==> src/rtl/sccb_arbiter.sv <==
// sccb_arbiter
//   Shares one SCCB master between two requesters: requester 0 is the camera
//   init sequencer, requester 1 does runtime register access. One register
//   transaction is in flight at a time. Each transaction follows this
//   sequence:
//     1. A round-robin accept.
//     2. A start/hold handshake with the master until its end pulse.
//     3. A completion pulse back to the owner.
//     4. A forced bus-free gap before the next accept.
//
// Ports
//   clk          system clock, all logic on posedge
//   reset        asynchronous, active-low reset
//   req_valid    per-requester request strobe (bit i = requester i)
//   req_rd       per-requester read(1)/write(0) select
//   req_subaddr  requester i subaddress in [8i+7:8i]
//   req_wdata    requester i write data in [8i+7:8i]
//   req_ready    one-cycle accept pulse (one-hot or zero)
//   req_done     one-cycle completion pulse to the owner
//   req_err      one-cycle error pulse, coincident with req_done
//   rdata        read data, valid on the req_done cycle, held until next done
//   busy         high from accept until the gap expires
//   m_start      start to the SCCB master, held until m_end
//   m_rd         read/write select to the master
//   m_subaddr    subaddress to the master
//   m_wdata      write data to the master
//   m_end        one-cycle transaction-complete pulse from the master
//   m_rdata      master read data, valid with m_end
//
// Optional feature
//   SCCB_TIMEOUT_EN: when defined, a 16-bit watchdog aborts a transaction
//   that sees no m_end within TIMEOUT_CYCLES cycles. An aborted transaction
//   completes with req_err and rdata = 8'hFF. When not defined, req_err is
//   tied low and the arbiter waits for m_end indefinitely.

module sccb_arbiter #(
  parameter int GAP_CYCLES     = 8,
  parameter int TIMEOUT_CYCLES = 20000
) (
  input  logic        clk,
  input  logic        reset,
  input  logic [1:0]  req_valid,
  input  logic [1:0]  req_rd,
  input  logic [15:0] req_subaddr,
  input  logic [15:0] req_wdata,
  output logic [1:0]  req_ready,
  output logic [1:0]  req_done,
  output logic [1:0]  req_err,
  output logic [7:0]  rdata,
  output logic        busy,
  output logic        m_start,
  output logic        m_rd,
  output logic [7:0]  m_subaddr,
  output logic [7:0]  m_wdata,
  input  logic        m_end,
  input  logic [7:0]  m_rdata
);

  typedef enum logic [2:0] {
    S_IDLE,
    S_ISSUE,
    S_WAIT,
    S_DONE,
    S_GAP
  } state_t;

  // A gap of zero would let a new grant collide with the done cycle, so the
  // load value is clamped to at least one.
  localparam logic [15:0] GapLoad = 16'((GAP_CYCLES < 1) ? 1 : GAP_CYCLES);

  state_t      state;
  logic        owner;
  logic        last_grant;
  logic [15:0] gap_cnt;
  logic        winner;

`ifdef SCCB_TIMEOUT_EN
  localparam logic [15:0] WdogLast = 16'(TIMEOUT_CYCLES - 1);
  logic [15:0] wdog;
`endif

  // Round-robin pick: on a tie the requester that did not win last time
  // gets the bus; a lone valid requester wins outright.
  always_comb begin
    winner = req_valid[1];
    if (req_valid == 2'b11) begin
      winner = ~last_grant;
    end
  end

  // Main transaction FSM. The ready/done/err pulses default low every cycle,
  // so each one lasts exactly one cycle. The master-side fields are latched
  // at accept and stay put until the next accept, which keeps them stable
  // for the whole issue/wait/done window.
  always_ff @(posedge clk or negedge reset) begin
    if (!reset) begin
      state      <= S_IDLE;
      owner      <= 1'b0;
      last_grant <= 1'b1;
      gap_cnt    <= 16'd0;
      req_ready  <= 2'b00;
      req_done   <= 2'b00;
      rdata      <= 8'h00;
      busy       <= 1'b0;
      m_start    <= 1'b0;
      m_rd       <= 1'b0;
      m_subaddr  <= 8'h00;
      m_wdata    <= 8'h00;
`ifdef SCCB_TIMEOUT_EN
      req_err    <= 2'b00;
      wdog       <= 16'd0;
`endif
    end else begin
      req_ready <= 2'b00;
      req_done  <= 2'b00;
`ifdef SCCB_TIMEOUT_EN
      req_err   <= 2'b00;
`endif
      case (state)
        S_IDLE: begin
          if (|req_valid) begin
            req_ready <= winner ? 2'b10 : 2'b01;
            owner     <= winner;
            m_rd      <= winner ? req_rd[1] : req_rd[0];
            m_subaddr <= winner ? req_subaddr[15:8] : req_subaddr[7:0];
            m_wdata   <= winner ? req_wdata[15:8] : req_wdata[7:0];
            busy      <= 1'b1;
            state     <= S_ISSUE;
          end
        end
        S_ISSUE: begin
          m_start <= 1'b1;
          state   <= S_WAIT;
`ifdef SCCB_TIMEOUT_EN
          wdog    <= 16'd0;
`endif
        end
        S_WAIT: begin
          if (m_end) begin
            if (m_rd) begin
              rdata <= m_rdata;
            end
            m_start  <= 1'b0;
            req_done <= owner ? 2'b10 : 2'b01;
            state    <= S_DONE;
          end
`ifdef SCCB_TIMEOUT_EN
          else if (wdog == WdogLast) begin
            m_start  <= 1'b0;
            rdata    <= 8'hFF;
            req_done <= owner ? 2'b10 : 2'b01;
            req_err  <= owner ? 2'b10 : 2'b01;
            state    <= S_DONE;
          end else begin
            wdog <= wdog + 16'd1;
          end
`endif
        end
        S_DONE: begin
          last_grant <= owner;
          gap_cnt    <= GapLoad;
          state      <= S_GAP;
        end
        S_GAP: begin
          if (gap_cnt <= 16'd1) begin
            gap_cnt <= 16'd0;
            busy    <= 1'b0;
            state   <= S_IDLE;
          end else begin
            gap_cnt <= gap_cnt - 16'd1;
          end
        end
        default: state <= S_IDLE;
      endcase
    end
  end

`ifndef SCCB_TIMEOUT_EN
  assign req_err = 2'b00;
`endif

endmodule

==> config.mk <==
export PLATFORM = asap7
export DESIGN_NAME = sccb_arbiter
export DESIGN_NICKNAME = d
export VERILOG_FILES = /design/src/rtl/sccb_arbiter.sv
export SDC_FILE = /design/constraint.sdc
export NUM_CORES = 1
export LEC_CHECK = 0
export BUFFER_PORTS_ARGS = -buffer_cell BUFx4_ASAP7_75t_R
export CAP_MARGIN = 20
export CORE_ASPECT_RATIO = 1.2
export CORE_MARGIN = 2
export CORE_UTILIZATION = 25
export CORNER = BC
export DETAILED_ROUTE_END_ITERATION = 6
export PLACE_DENSITY = 0.53
export SLEW_MARGIN = 15
export SYNTH_ARGS = -nofsm -noshare
export SYNTH_HDL_FRONTEND = slang
export SYNTH_SLANG_ARGS = --single-unit
==> constraint.sdc <==
# times in ps, capacitances in fF
create_clock -name clk -period 330 [get_ports clk]
set_clock_uncertainty 15 [all_clocks]
set_input_delay 66 -clock clk [delete_from_list [all_inputs] [get_ports clk]]
set_output_delay 66 -clock clk [all_outputs]
set_load 5 [all_outputs]
After elaboration in Yosys (flattened, before gate mapping)
Cells that the tools add are included.
- bits in registers: 52
- logic and storage cells: 54
- add/sub/neg operators: 1
- $lt $le $gt $ge: 1
- equality and inequality tests: 8
- multiplexer cells: 21
- bitwise operators: 1
- reductions and logical operators: 10
- operators by type and width (cell ; count):
    one-hot mux 16 bit (2 select lines) ; 1
    <= comparator 16 x 1 -> 1 bit, second input constant ; 1
    two-way mux 16 bit ; 1
    two-way mux 8 bit ; 2
    subtractor 16 x 1 -> 16 bit, second input constant ; 1
    one-hot mux 3 bit (5 select lines) ; 1
    two-way mux 2 bit ; 6
    two-way mux 3 bit ; 3
    AND reduction 3 bit ; 3
    equality test 3 x 2 -> 1 bit, second input constant ; 2
    inequality test 2 bit, second input constant ; 3
    nonzero test 2 bit ; 3
    two-way mux 1 bit ; 5
    one-hot mux 1 bit (2 select lines) ; 2
    AND reduction 2 bit ; 2
    equality test 3 x 1 -> 1 bit, second input constant ; 1
    equality test 3 bit, second input constant ; 1
    zero test 3 bit ; 1
    equality test 2 bit, second input constant ; 1
    OR reduction 2 bit ; 1
    NOT 1 bit ; 1

Longest topological paths before layout
Gate-level depths: netlist of the first run.
- depth in word-level cells: 5
- gate-level depth with buffers: 7

Least setup slack after synthesis of the first run
No wires, ideal clock.
- kind: in2reg
- start point: input m_end
- end point: register rdata[1]
- library setup time: 14.6 ps
- arrival: 178.8 ps
- path slack: 121.6 ps
- cell stages on the path: 7
- path through: INVx1 > OR4x1 > OR2x2 > BUFx6f > BUFx6f > NAND2x1 > OA21x2
- word-level cells in the longest chain between the ends: 1
- ends and longest elaborated chain (what ; RTL line ; source):
    start: declaration ; 55 ; input logic m_end,
    AND reduction 3 bit (no source line) ; n/a ;
    end signal: assignment ; 141 ; rdata <= m_rdata;
    end: declaration ; 49 ; output logic [7:0] rdata,
No other way between the ends.
A chain may end at the register's enable or synchronous reset.

Worst setup path in the final report of the first run
- start point: register state[2]
- end point: register gap_cnt[12]
- word-level cells in the longest chain between the ends: 2
- ends and longest elaborated chain (what ; RTL line ; source):
    start: declaration ; 71 ; state_t state;
    start signal: assignment ; 97 ; state <= S_IDLE;
    start signal: assignment ; 128 ; state <= S_ISSUE;
    start signal: assignment ; 133 ; state <= S_WAIT;
    equality test 3 bit / equality test 3 x 2 -> 1 bit (equally long branches) ; 119 ; case (state)
    one-hot mux 16 bit (2 select lines) / nonzero test 2 bit (equally long branches) ; n/a ;
    end signal: assignment ; 161 ; gap_cnt <= GapLoad;
    end signal: assignment ; 170 ; gap_cnt <= gap_cnt - 16'd1;
    end: declaration ; 74 ; logic [15:0] gap_cnt;
Parallel ways exist; a longest one is shown, timed or not.

==> metrics.md, run 1 <==
| Metric | Value |
|---|---|
| Worst min-delay path class | primary input to async pin |
| Post-CTS Setup Inserts | 0 |
| Resize count post-CTS | 0 |
| H-tree depth | 2 |
| Synth Area per Inst | 0.163 sq um |
| Layout Nets | 400 |
| Crit end category | register |
| Slew Viols, Final | 0 |
| Fin crit period | 232 ps |
| Final Non-Filler Cells | 450 |
| Reg-to-reg endpoint | gap_cnt[12] |
| Drt first pass iters | 3 |
| Post-DRT Antenna Nets | 0 |
| Pwr Density | 26000 nW/um^2 |
| Clock share of power | 9.5% |
| Cells after Synth | 229 |
| Setup TNS | 0 ps |
| Setup slack, reg-to-reg | 98 ps |
| Fillcell total | 715 |
| Hpwl dp | 637 um |
| Ys async rst share | 100% |
| RSZ-0062 raised after global routing | no |
| Post-synthesis simple-gate area fraction | 15.6% |
| Status | complete, no violations |
| Synth Cell Area | 37.3 sq um |
| GR Overflow Total | 0 |
| Share of the yosys chip area belonging to registers | 52.9% |
| Max Used Layer | M5 |
| Adder-cell area share of the yosys netlist | 0% |
| Fmax | 4.32 GHz |
| Complex-gate fraction of the synthesized area | 20.1% |
| Worst vdd ir | 0.00940 V |
| CTS tree | built |
| Final Hold Viols | 0 |
| # rows | 48 |
| Largest net degree at the start of global routing | 53 |
| Clock Latency Late Sink | 45 ps |
| R2R cell count | 5 |
| Via density | 5.79 |
| Slew headroom | 68.2% |
| Vias in the first global route | 2438 |
| Residual DRC count | 0 |
| Sequential power share | 34.0% |
| Yosys reg bits | 52 |
| Die footprint | 263 sq um |
| Core ar. | 143 sq um |
| Unique cell type count in the Yosys netlist | 33 |
| Worst setup path class | register to register |
| Gr usage total | 3.87% |
| Worst slew pin tran | 102 ps |
| Worst-path maximum fanout | 14 |
| P_leak | 0.0243 uW |
| Crit path arrival time | 249 ps |
| Dominant cell type by area after synthesis | DFFASRHQNx1 |
| NetSw | 510 uW |
| Tot Pwr | 1290 uW |
| 1st-iter DRT viols | 73 |
| Synth warn | 1 |
| WL M2 | 356 um |
| Synth top area cells | DFFASRHQNx1 (53%), AO222x2 (8.0%), OA21x2 (6.0%) |
| CTS clock-pin slew for the worst setup and hold paths | 24 ps |
| Largest family of logic cells by synthesized area | compound AO/OA/AOI/OAI gates |
| Hold WS | 18.1 ps |
| Combinational Power Share | 56.5% |
| Multi-input logic area | 14.4 sq um |
| Register area | 19.7 sq um |
| Period Utilization, post-route | 70.2% |
| Clk sinks | 52 |
| Main synth FF type | DFFASRHQNx1 |
| Routed len/inst | 1.87 um |
| Global placement routability congestion | 0.536 |
| Die width | 15.1 um |
| Area added between synthesis and finish | 33.5% |
| Initial Utilization | 26.0% |
| Ant diodes | 0 |
| DR WL M4 | 80 um |
| First-pass GRT wire length | 1330 um |
| Top cell type's share of synthesized area | 52.9% |
| Routed wire length | 841 um |
| Die H | 17.4 um |
| Worst EP required | 347 ps |
| Setup-failing EPs final | 0 |
| Clock Path Buffers | 2 |
| Fraction of layout cells with a size suffix above 1 | 44.6% |
| WL M3 | 366 um |
| Post-CTS Hold Fix Bufs | 0 |
| Internal power | 785 uW |
| XOR/XNOR share of the synthesized area | 3.01% |
| Total number of vias | 2604 |
| Type of origin of the critical path | register |
| Root buf cell | BUFx4 |
| TritonCTS Buffers | 5 |
| Dpl cells | 442 |
| Sw frac | 39.4% |
| Max-cap check violation count | 0 |
| Ports | 80 |
| Port Buf Inserts | 77 |
| Worst r2r src | state[2] |
[cell usage in the layout (no fill, tap or decap), drive strengths merged, types with 2 or more instances in the layout]
master     count
BUF           83
AND4           6
OAI21          2
INV           43
AND3          12
OA21          22
AOI21          4
AND5           3
OA211          6
AO222         17
OR2            2
DFFASRHQN     52
NOR2           7
TIEHI         52
NAND2         10
AO21           5
XNOR2          6
TIELO          2
AND2          13
[metal layers]
| metal | GRT usage (%) | vias to the layer above |
|---|---|---|
| M1 | - | 982 |
| M2 | 9.27 | 1443 |
| M3 | 6.94 | 146 |
| M4 | 1.39 | 33 |
| M5 | 1.42 | 0 |
| M6 | 0 | 0 |
| M7 | 0 | - |
[logic make-up (layout without fill, tap and decap cells)]
kind of cell	Yosys count	count (layout)
other cells	2	54
simple gates	56	56
flops	52	52
xor+xnor	7	7
buf+inv	53	126
compound gates	59	59
[per-stage QoR]
step,area (sq um),utilization (%),worst slack [ps]
5_1_grt,49.8,34.7,91.4
6_report,49.8,34.7,98.4
4_1_cts,49.8,34.7,101
2_1_floorplan,39.6,-,122
3_3_place_gp,49.0,34.2,102
3_5_place_dp,49.0,34.2,102
[how the worst max path moves through the flow]
stage | start | endpoint | slack (ps) | cells past startpoint
2_1_floorplan | m_end | rdata[1] | 122 | 7
3_3_place_gp | m_end | rdata[1] | 102 | 6
3_5_place_dp | m_end | rdata[1] | 102 | 6
4_1_cts | state[2] | gap_cnt[12] | 101 | 5
5_1_grt | state[2] | gap_cnt[12] | 91 | 5
6_report | state[2] | gap_cnt[12] | 98 | 5
[sequential cells by signal, summed over array words and instances (netlist names)]
register	cells
state	3
req_done	2
m_wdata	8
busy	1
req_ready	2
m_rd	1
owner	1
last_grant	1
m_start	1
m_subaddr	8
gap_cnt	16
rdata	8
[synth_stat cells, types with 2 or more instances]
library cell / count
AND2x2: 8
AND2x4: 5
AND3x1: 11
AND4x1: 4
AND4x2: 2
AND5x1: 2
AO21x1: 5
AO222x2: 17
AOI21x1: 4
BUFx2: 5
BUFx3: 4
BUFx6f: 4
DFFASRHQNx1: 52
INVx1: 40
NAND2x1: 10
NOR2x1: 6
OA211x2: 6
OA21x2: 22
OAI21x1: 2
OR2x2: 2
XNOR2x2: 6
[power groups by stage]
stage / registers, uW / clock network [uW] / logic (uW)
after detailed placement: 448 / 0 / 736
after global routing: 448 / 133 / 764
final: 440 / 123 / 731
after global placement: 448 / 0 / 734
after floorplan: 434 / 0 / 583
after CTS: 441 / 128 / 739
[layout make-up]
cell class                      count  area share, %
Clock buffer                        5           1.02
Clock inverter                      3          0.527
Inverter                           40           3.51
Multi-Input combinational cell    122           29.0
Sequential cell                    52           39.6
Tap cell                           96           5.62
Tie cell                           54           4.74
Timing Repair Buffer               78           16.0
[critical path, stage by stage, from the launching register on]
cell and delay, ps:
DFFASRHQNx1 57, INVx1 18, AND3x1 48, OA211x2 43, AND3x1 21, OA21x2 15
No activity file was read; power rests on OpenSTA's default activity.
==> inputs of run 2 (changes only) <==
PLACE_DENSITY = 0.54   (was 0.53)
clock period = 195 ps   (was 330 ps; I/O delays follow)
==> metrics.md, run 2 (same netlist as run 1, synthesis figures left out) <==
| Metric | Value |
|---|---|
| Clock share of power | 8.6% (was 9.5%) |
| Root buf cell | BUFx4 (unchanged) |
| Global placement routability congestion | 0.536 (about the same) |
| Worst setup path class | register to register (unchanged) |
| WL M3 | 444 um (was 366 um) |
| Type of origin of the critical path | register (unchanged) |
| Die width | 15.1 um (unchanged) |
| Hold Crit Endpoint | rdata[2] |
| Clock Latency Late Sink | 45 ps (about the same) |
| Worst slew pin tran | 84.7 ps (was 102 ps) |
| Cells on Worst Hold Path | 3 |
| Via density | 5.56 (was 5.79) |
| Initial Utilization | 26.0% (unchanged) |
| # rows | 48 (unchanged) |
| Clk sinks | 52 (unchanged) |
| Slew Viols, Final | 0 (unchanged) |
| Residual DRC count | 0 (unchanged) |
| Sw frac | 38.4% (was 39.4%) |
| WL M2 | 372 um (was 356 um) |
| Worst-path maximum fanout | 8 (was 14) |
| Gr usage total | 4.18% (was 3.87%) |
| Crit path arrival time | 215 ps (was 249 ps) |
| Core ar. | 143 sq um (unchanged) |
| 1st-iter DRT viols | 36 (was 73) |
| Worst r2r src | state[0] (was state[2]) |
| Most frequent cells in the layout | BUFx4 (82), DFFASRHQNx1 (52), TIEHIx1 (52) (unchanged) |
| Fraction of layout cells with a size suffix above 1 | 55.2% (was 44.6%) |
| Period Utilization, post-route | 101% (was 70.2%) |
| DR WL M4 | 75 um (was 80 um) |
| Violated checks | negative setup slack |
| R2R cell count | 6 (was 5) |
| TritonCTS Buffers | 5 (unchanged) |
| Internal power | 1470 uW (was 785 uW) |
| CTS tree | built (unchanged) |
| Ant diodes | 0 (unchanged) |
| Slew headroom | 73.5% (was 68.2%) |
| RSZ-0062 raised after global routing | yes (was no) |
| Worst vdd ir | 0.0129 V (was 0.00940 V) |
| Clock Path Buffers | 2 (unchanged) |
| Number of flip-flops in the largest register | 16 (unchanged) |
| Hpwl dp | 699 um (was 637 um) |
| Routed len/inst | 1.77 um (was 1.87 um) |
| Ports | 80 (unchanged) |
| Post-DRT Antenna Nets | 0 (unchanged) |
| Commonest non-fill, non-tap cell in the layout | BUFx4 (unchanged) |
| Port Buf Inserts | 77 (unchanged) |
| Vias in the first global route | 2753 (was 2438) |
| Worst EP required | 212 ps (was 347 ps) |
| Hold path start | m_rdata[2] |
| Fmax | 5.06 GHz (was 4.32 GHz) |
| Layout Nets | 479 (was 400) |
| Max-cap check violation count | 0 (unchanged) |
| Pwr Density | 42100 nW/um^2 (was 26000 nW/um^2) |
| CTS clock-pin slew for the worst setup and hold paths | 23 ps (was 24 ps) |
| Hold WS | 7.65 ps (was 18.1 ps) |
| Die footprint | 263 sq um (unchanged) |
| Drt first pass iters | 4 (was 3) |
| Setup slack, reg-to-reg | -3 ps (was 98 ps) |
| Largest register by flop count | gap_cnt (unchanged) |
| Area added between synthesis and finish | 51.6% (was 33.5%) |
| Setup-failing EPs final | 8 (was 0) |
| Setup TNS | -9.54 ps (was 0 ps) |
| Sequential power share | 29.7% (was 34.0%) |
| Total number of vias | 2943 (was 2604) |
| GR Overflow Total | 0 (unchanged) |
| Crit end category | register (unchanged) |
| H-tree depth | 2 (unchanged) |
| Post-route setup slack | -2.73 ps (was 98.4 ps) |
| Final Hold Viols | 0 (unchanged) |
| Largest net degree at the start of global routing | 35 (was 53) |
| Die H | 17.4 um (unchanged) |
| Routed wire length | 935 um (was 841 um) |
| Status | finished, violations left (was complete, no violations) |
| Fin crit period | 198 ps (was 232 ps) |
| P_leak | 0.0303 uW (was 0.0243 uW) |
| NetSw | 914 uW (was 510 uW) |
| First-pass GRT wire length | 1440 um (was 1330 um) |
| Worst min-delay path class | primary input to register (was primary input to async pin) |
| Reg-to-reg endpoint | gap_cnt[6] (was gap_cnt[12]) |
| Combinational Power Share | 61.6% (was 56.5%) |
run 2: cell types whose count changed in the layout (fill, tap and decap cells not counted), moves of 2 or more:
cell,change
BUFx2,+45
BUFx6f,+4
INVx3,+2
BUFx3,+28
run 2: worst max-delay path, stage by stage (launching register included):
cell and delay [ps]:
DFFASRHQNx1 56, BUFx3 21, AND3x4 21, OA211x2 32, BUFx3 18, NOR2x1 6, OA21x2 15
run 2: per-stage QoR:
| step | cell area, sq um | util, % | worst slack [ps] | total power [uW] | instances |
|---|---|---|---|---|---|
| 2_1_floorplan | 39.7 | - | -8.03 | 1730 | 281 |
| 3_3_place_gp | 51.4 | 35.8 | 0.0234 | 2120 | 468 |
| 3_5_place_dp | 51.4 | 35.8 | -1.77 | 2130 | 468 |
| 4_1_cts | 55.4 | 38.6 | -2.64 | 2370 | 518 |
| 5_1_grt | 56.6 | 39.4 | -7.71 | 2470 | 529 |
| 6_report | 56.6 | 39.4 | -2.73 | 2380 | 529 |
run 2: cell type report:
| type | instances | area, sq um |
|---|---|---|
| well taps | 96 | 2.80 |
| fillers | 702 | 86.9 |
| inverters | 40 | 1.76 |
| repair buffers | 156 | 14.4 |
| clock inverters | 3 | 0.219 |
| clock buffers | 5 | 0.510 |
| multi-input cells | 123 | 14.8 |
| flip-flops and latches | 52 | 19.7 |
| tie cells | 54 | 2.36 |
run 2: worst max path at each step:
stage / from / end / slack (ps) / cells after the start
after CTS: state[0] / gap_cnt[10] / -3 / 6
after detailed placement: state[0] / gap_cnt[12] / -2 / 5
final: state[0] / gap_cnt[6] / -3 / 6
after global placement: state[0] / gap_cnt[12] / 0.02 / 5
after floorplan: state[0] / rdata[1] / -8 / 7
after global routing: state[0] / gap_cnt[6] / -8 / 6
run 2: power groups by stage:
stage	Sequential, uW	Clock [uW]	Combinational (uW)
floorplan	734	0	992
global placement	722	0	1400
detailed placement	721	0	1410
CTS	709	210	1450
global route	719	222	1530
finish	709	205	1470
run 2: per-layer routing:
layer	GRT usage, %	up-vias	share of wire [%]
M3	8.04	140	47
M2	9.37	1622	40
M4	1.52	40	8.0
M6	0	0	0
M1	-	1141	-
M5	1.51	0	4.7
M7	0	-	0
run 2: what timing repair did:
action,4_1_cts,5_1_grt
hold endpoints to repair,59,6
setup endpoints to repair,12,32
resized for setup,2,7
setup buffers,4,3
pin swaps,3,14
cloned,0,1
hold buffers,38,7
==> inputs of run 3 (changes only) <==
CTS_CLUSTER_DIAMETER = 5   (was unset)
MAX_ROUTING_LAYER = M5   (was unset)
TNS_END_PERCENT = 1   (was unset)
==> metrics.md, run 3 (same netlist as run 1, synthesis figures left out) <==
| Metric | Value |
|---|---|
| Status | complete, no violations (was finished, violations left) |
| P_leak | 0.0300 uW (was 0.0303 uW) |
| Ports | 80 (unchanged) |
| Fin area | 56.2 sq um (was 56.6 sq um) |
| Fin crit period | 195 ps (was 198 ps) |
| Hpwl dp | 712 um (was 699 um) |
| Commonest non-fill, non-tap cell in the layout | BUFx4 (unchanged) |
| 1st-iter DRT viols | 96 (was 36) |
| Worst EP required | 214 ps (was 212 ps) |
| Global placement routability congestion | 0.552 (was 0.536) |
| TritonCTS Buffers | 5 (unchanged) |
| Worst min-delay path class | primary input to async pin (was primary input to register) |
| Post-DRT Antenna Nets | 0 (unchanged) |
| WL M2 | 392 um (was 372 um) |
| Initial Utilization | 26.0% (unchanged) |
| Routed wire length | 951 um (was 935 um) |
| Dpl cells | 469 (was 468) |
| CTS clock-pin slew for the worst setup and hold paths | 23 ps (about the same) |
| Total number of vias | 2941 (was 2943) |
| Largest net degree at the start of global routing | 38 (was 35) |
| Number of flip-flops in the largest register | 16 (unchanged) |
| Crit-path cells | INVx1, AND3x4, OA211x2, BUFx3, NOR2x1, OA21x2 (was BUFx3, AND3x4, OA211x2, BUFx3, NOR2x1, OA21x2) |
| Crit. Startpoint | state[1] (was state[0]) |
| CTS tree | built (unchanged) |
| Port Buf Inserts | 77 (unchanged) |
| H-tree depth | 2 (unchanged) |
| Largest register by flop count | gap_cnt (unchanged) |
| Tot Pwr | 2390 uW (was 2380 uW) |
| Final Non-Filler Cells | 525 (was 529) |
| Via density | 5.60 (was 5.56) |
| Area added between synthesis and finish | 50.6% (was 51.6%) |
| Worst r2r src | state[1] (was state[0]) |
| Die footprint | 263 sq um (unchanged) |
| WL M3 | 440 um (was 444 um) |
| Most frequent cells in the layout | BUFx4 (82), DFFASRHQNx1 (52), TIEHIx1 (52) (unchanged) |
| Die H | 17.4 um (unchanged) |
| Root buf cell | BUFx4 (unchanged) |
| Fmax | 5.13 GHz (was 5.06 GHz) |
| Routed len/inst | 1.81 um (was 1.77 um) |
| First-pass GRT wire length | 1460 um (was 1440 um) |
| Clock Path Buffers | 2 (unchanged) |
| Type of origin of the critical path | register (unchanged) |
| Slew Viols, Final | 0 (unchanged) |
| R2R cell count | 6 (unchanged) |
| Gr usage total | 5.58% (was 4.18%) |
| Drt first pass iters | 4 (unchanged) |
| Core ar. | 143 sq um (unchanged) |
| Setup-failing EPs final | 0 (was 8) |
| Worst slew pin tran | 87.3 ps (was 84.7 ps) |
| Crit end category | register (unchanged) |
| Worst vdd ir | 0.0135 V (was 0.0129 V) |
| CP max stage delay | 56 ps (about the same) |
| Fraction of layout cells with a size suffix above 1 | 55.0% (was 55.2%) |
| Stages on worst setup path | 6 (unchanged) |
| Max-cap check violation count | 0 (unchanged) |
| RSZ-0062 raised after global routing | yes (unchanged) |
| Layout Nets | 475 (was 479) |
| Util after Layout | 39.1% (was 39.4%) |
| GR Overflow Total | 0 (unchanged) |
| Ant diodes | 0 (unchanged) |
| Die width | 15.1 um (unchanged) |
| Slowest cell on crit path | DFFASRHQNx1 (unchanged) |
| Worst-path maximum fanout | 9 (was 8) |
| Slew headroom | 72.7% (was 73.5%) |
| Top delay family on crit path | flip-flops (unchanged) |
| Worst setup path class | register to register (unchanged) |
| # rows | 48 (unchanged) |
| Clk sinks | 52 (unchanged) |
| Residual DRC count | 0 (unchanged) |
| Pwr Density | 42500 nW/um^2 (was 42100 nW/um^2) |
| Clock Latency Late Sink | 45 ps (about the same) |
| Critical path buffers and inverters | 2 (unchanged) |
| Vias in the first global route | 2725 (was 2753) |
| Final Hold Viols | 0 (unchanged) |
| Period Utilization, post-route | 99.9% (was 101%) |
| DR WL M4 | 71 um (was 75 um) |
| Crit path arrival time | 214 ps (was 215 ps) |
| Placed inst area | 51.6 sq um (was 51.4 sq um) |
run 3: cell types whose count changed in the layout (fill, tap and decap cells not counted), sizes merged:
cell  before  now
BUF      161  158
INV       43   42
run 3: area by class of cell:
class                           instances  area (sq um)
Fill cell                             689          87.3
Sequential cell                        52          19.7
Multi-Input combinational cell        123          14.7
Timing Repair Buffer                  152          14.0
Tap cell                               96          2.80
Tie cell                               54          2.36
Inverter                               40          1.76
Clock buffer                            6         0.685
Clock inverter                          2         0.175
run 3: stage by stage:
step	TNS (ps)	setup slack, ps	hold WS [ps]
detailed placement	-17.0	-3.53	23.8
finish	0	0.227	7.05
floorplan	-55.2	-8.03	-1.79
CTS	-1.00	-0.518	0.0765
global route	-22.5	-4.90	5.61
global placement	-2.60	-2.60	23.4
run 3: what timing repair did:
item,CTS,global route
resized for setup,5,1
endpoints found under the setup margin,18,21
cloned,0,1
setup buffers,1,2
pin swaps,3,3
endpoints found under the hold margin,60,7
hold buffers,41,3
run 3: metal layers:
metal,vias up,track usage (%),share of wire [%]
M2,1632,9.75,41
M5,0,1.61,4.8
M1,1133,-,-
M6,0,-,0
M3,141,8.32,46
M7,-,-,0
M4,35,1.24,7.5
run 3: worst reg2reg max path: stages, from the launching register on:
cell and delay [ps]:
DFFASRHQNx1 56, INVx1 15, AND3x4 24, OA211x2 35, BUFx3 19, NOR2x1 6, OA21x2 15
run 3: path summary, 6_finish.rpt:
check | to | slack, ps
setup / recovery | gap_cnt[6] | 0.2
hold / removal | rdata[6] | 7
setup reg to reg | gap_cnt[6] | 0.2
hold reg to reg | busy | 24
max in group asynchronous | m_start | 106
min in group clk | state[0] | 8
run 3: power by group:
group          switching (uW)  internal (uW)  total, uW
sequential               93.0            616        709
combinational             678            772       1450
clock                     137           92.3        229
total                     908           1480       2390
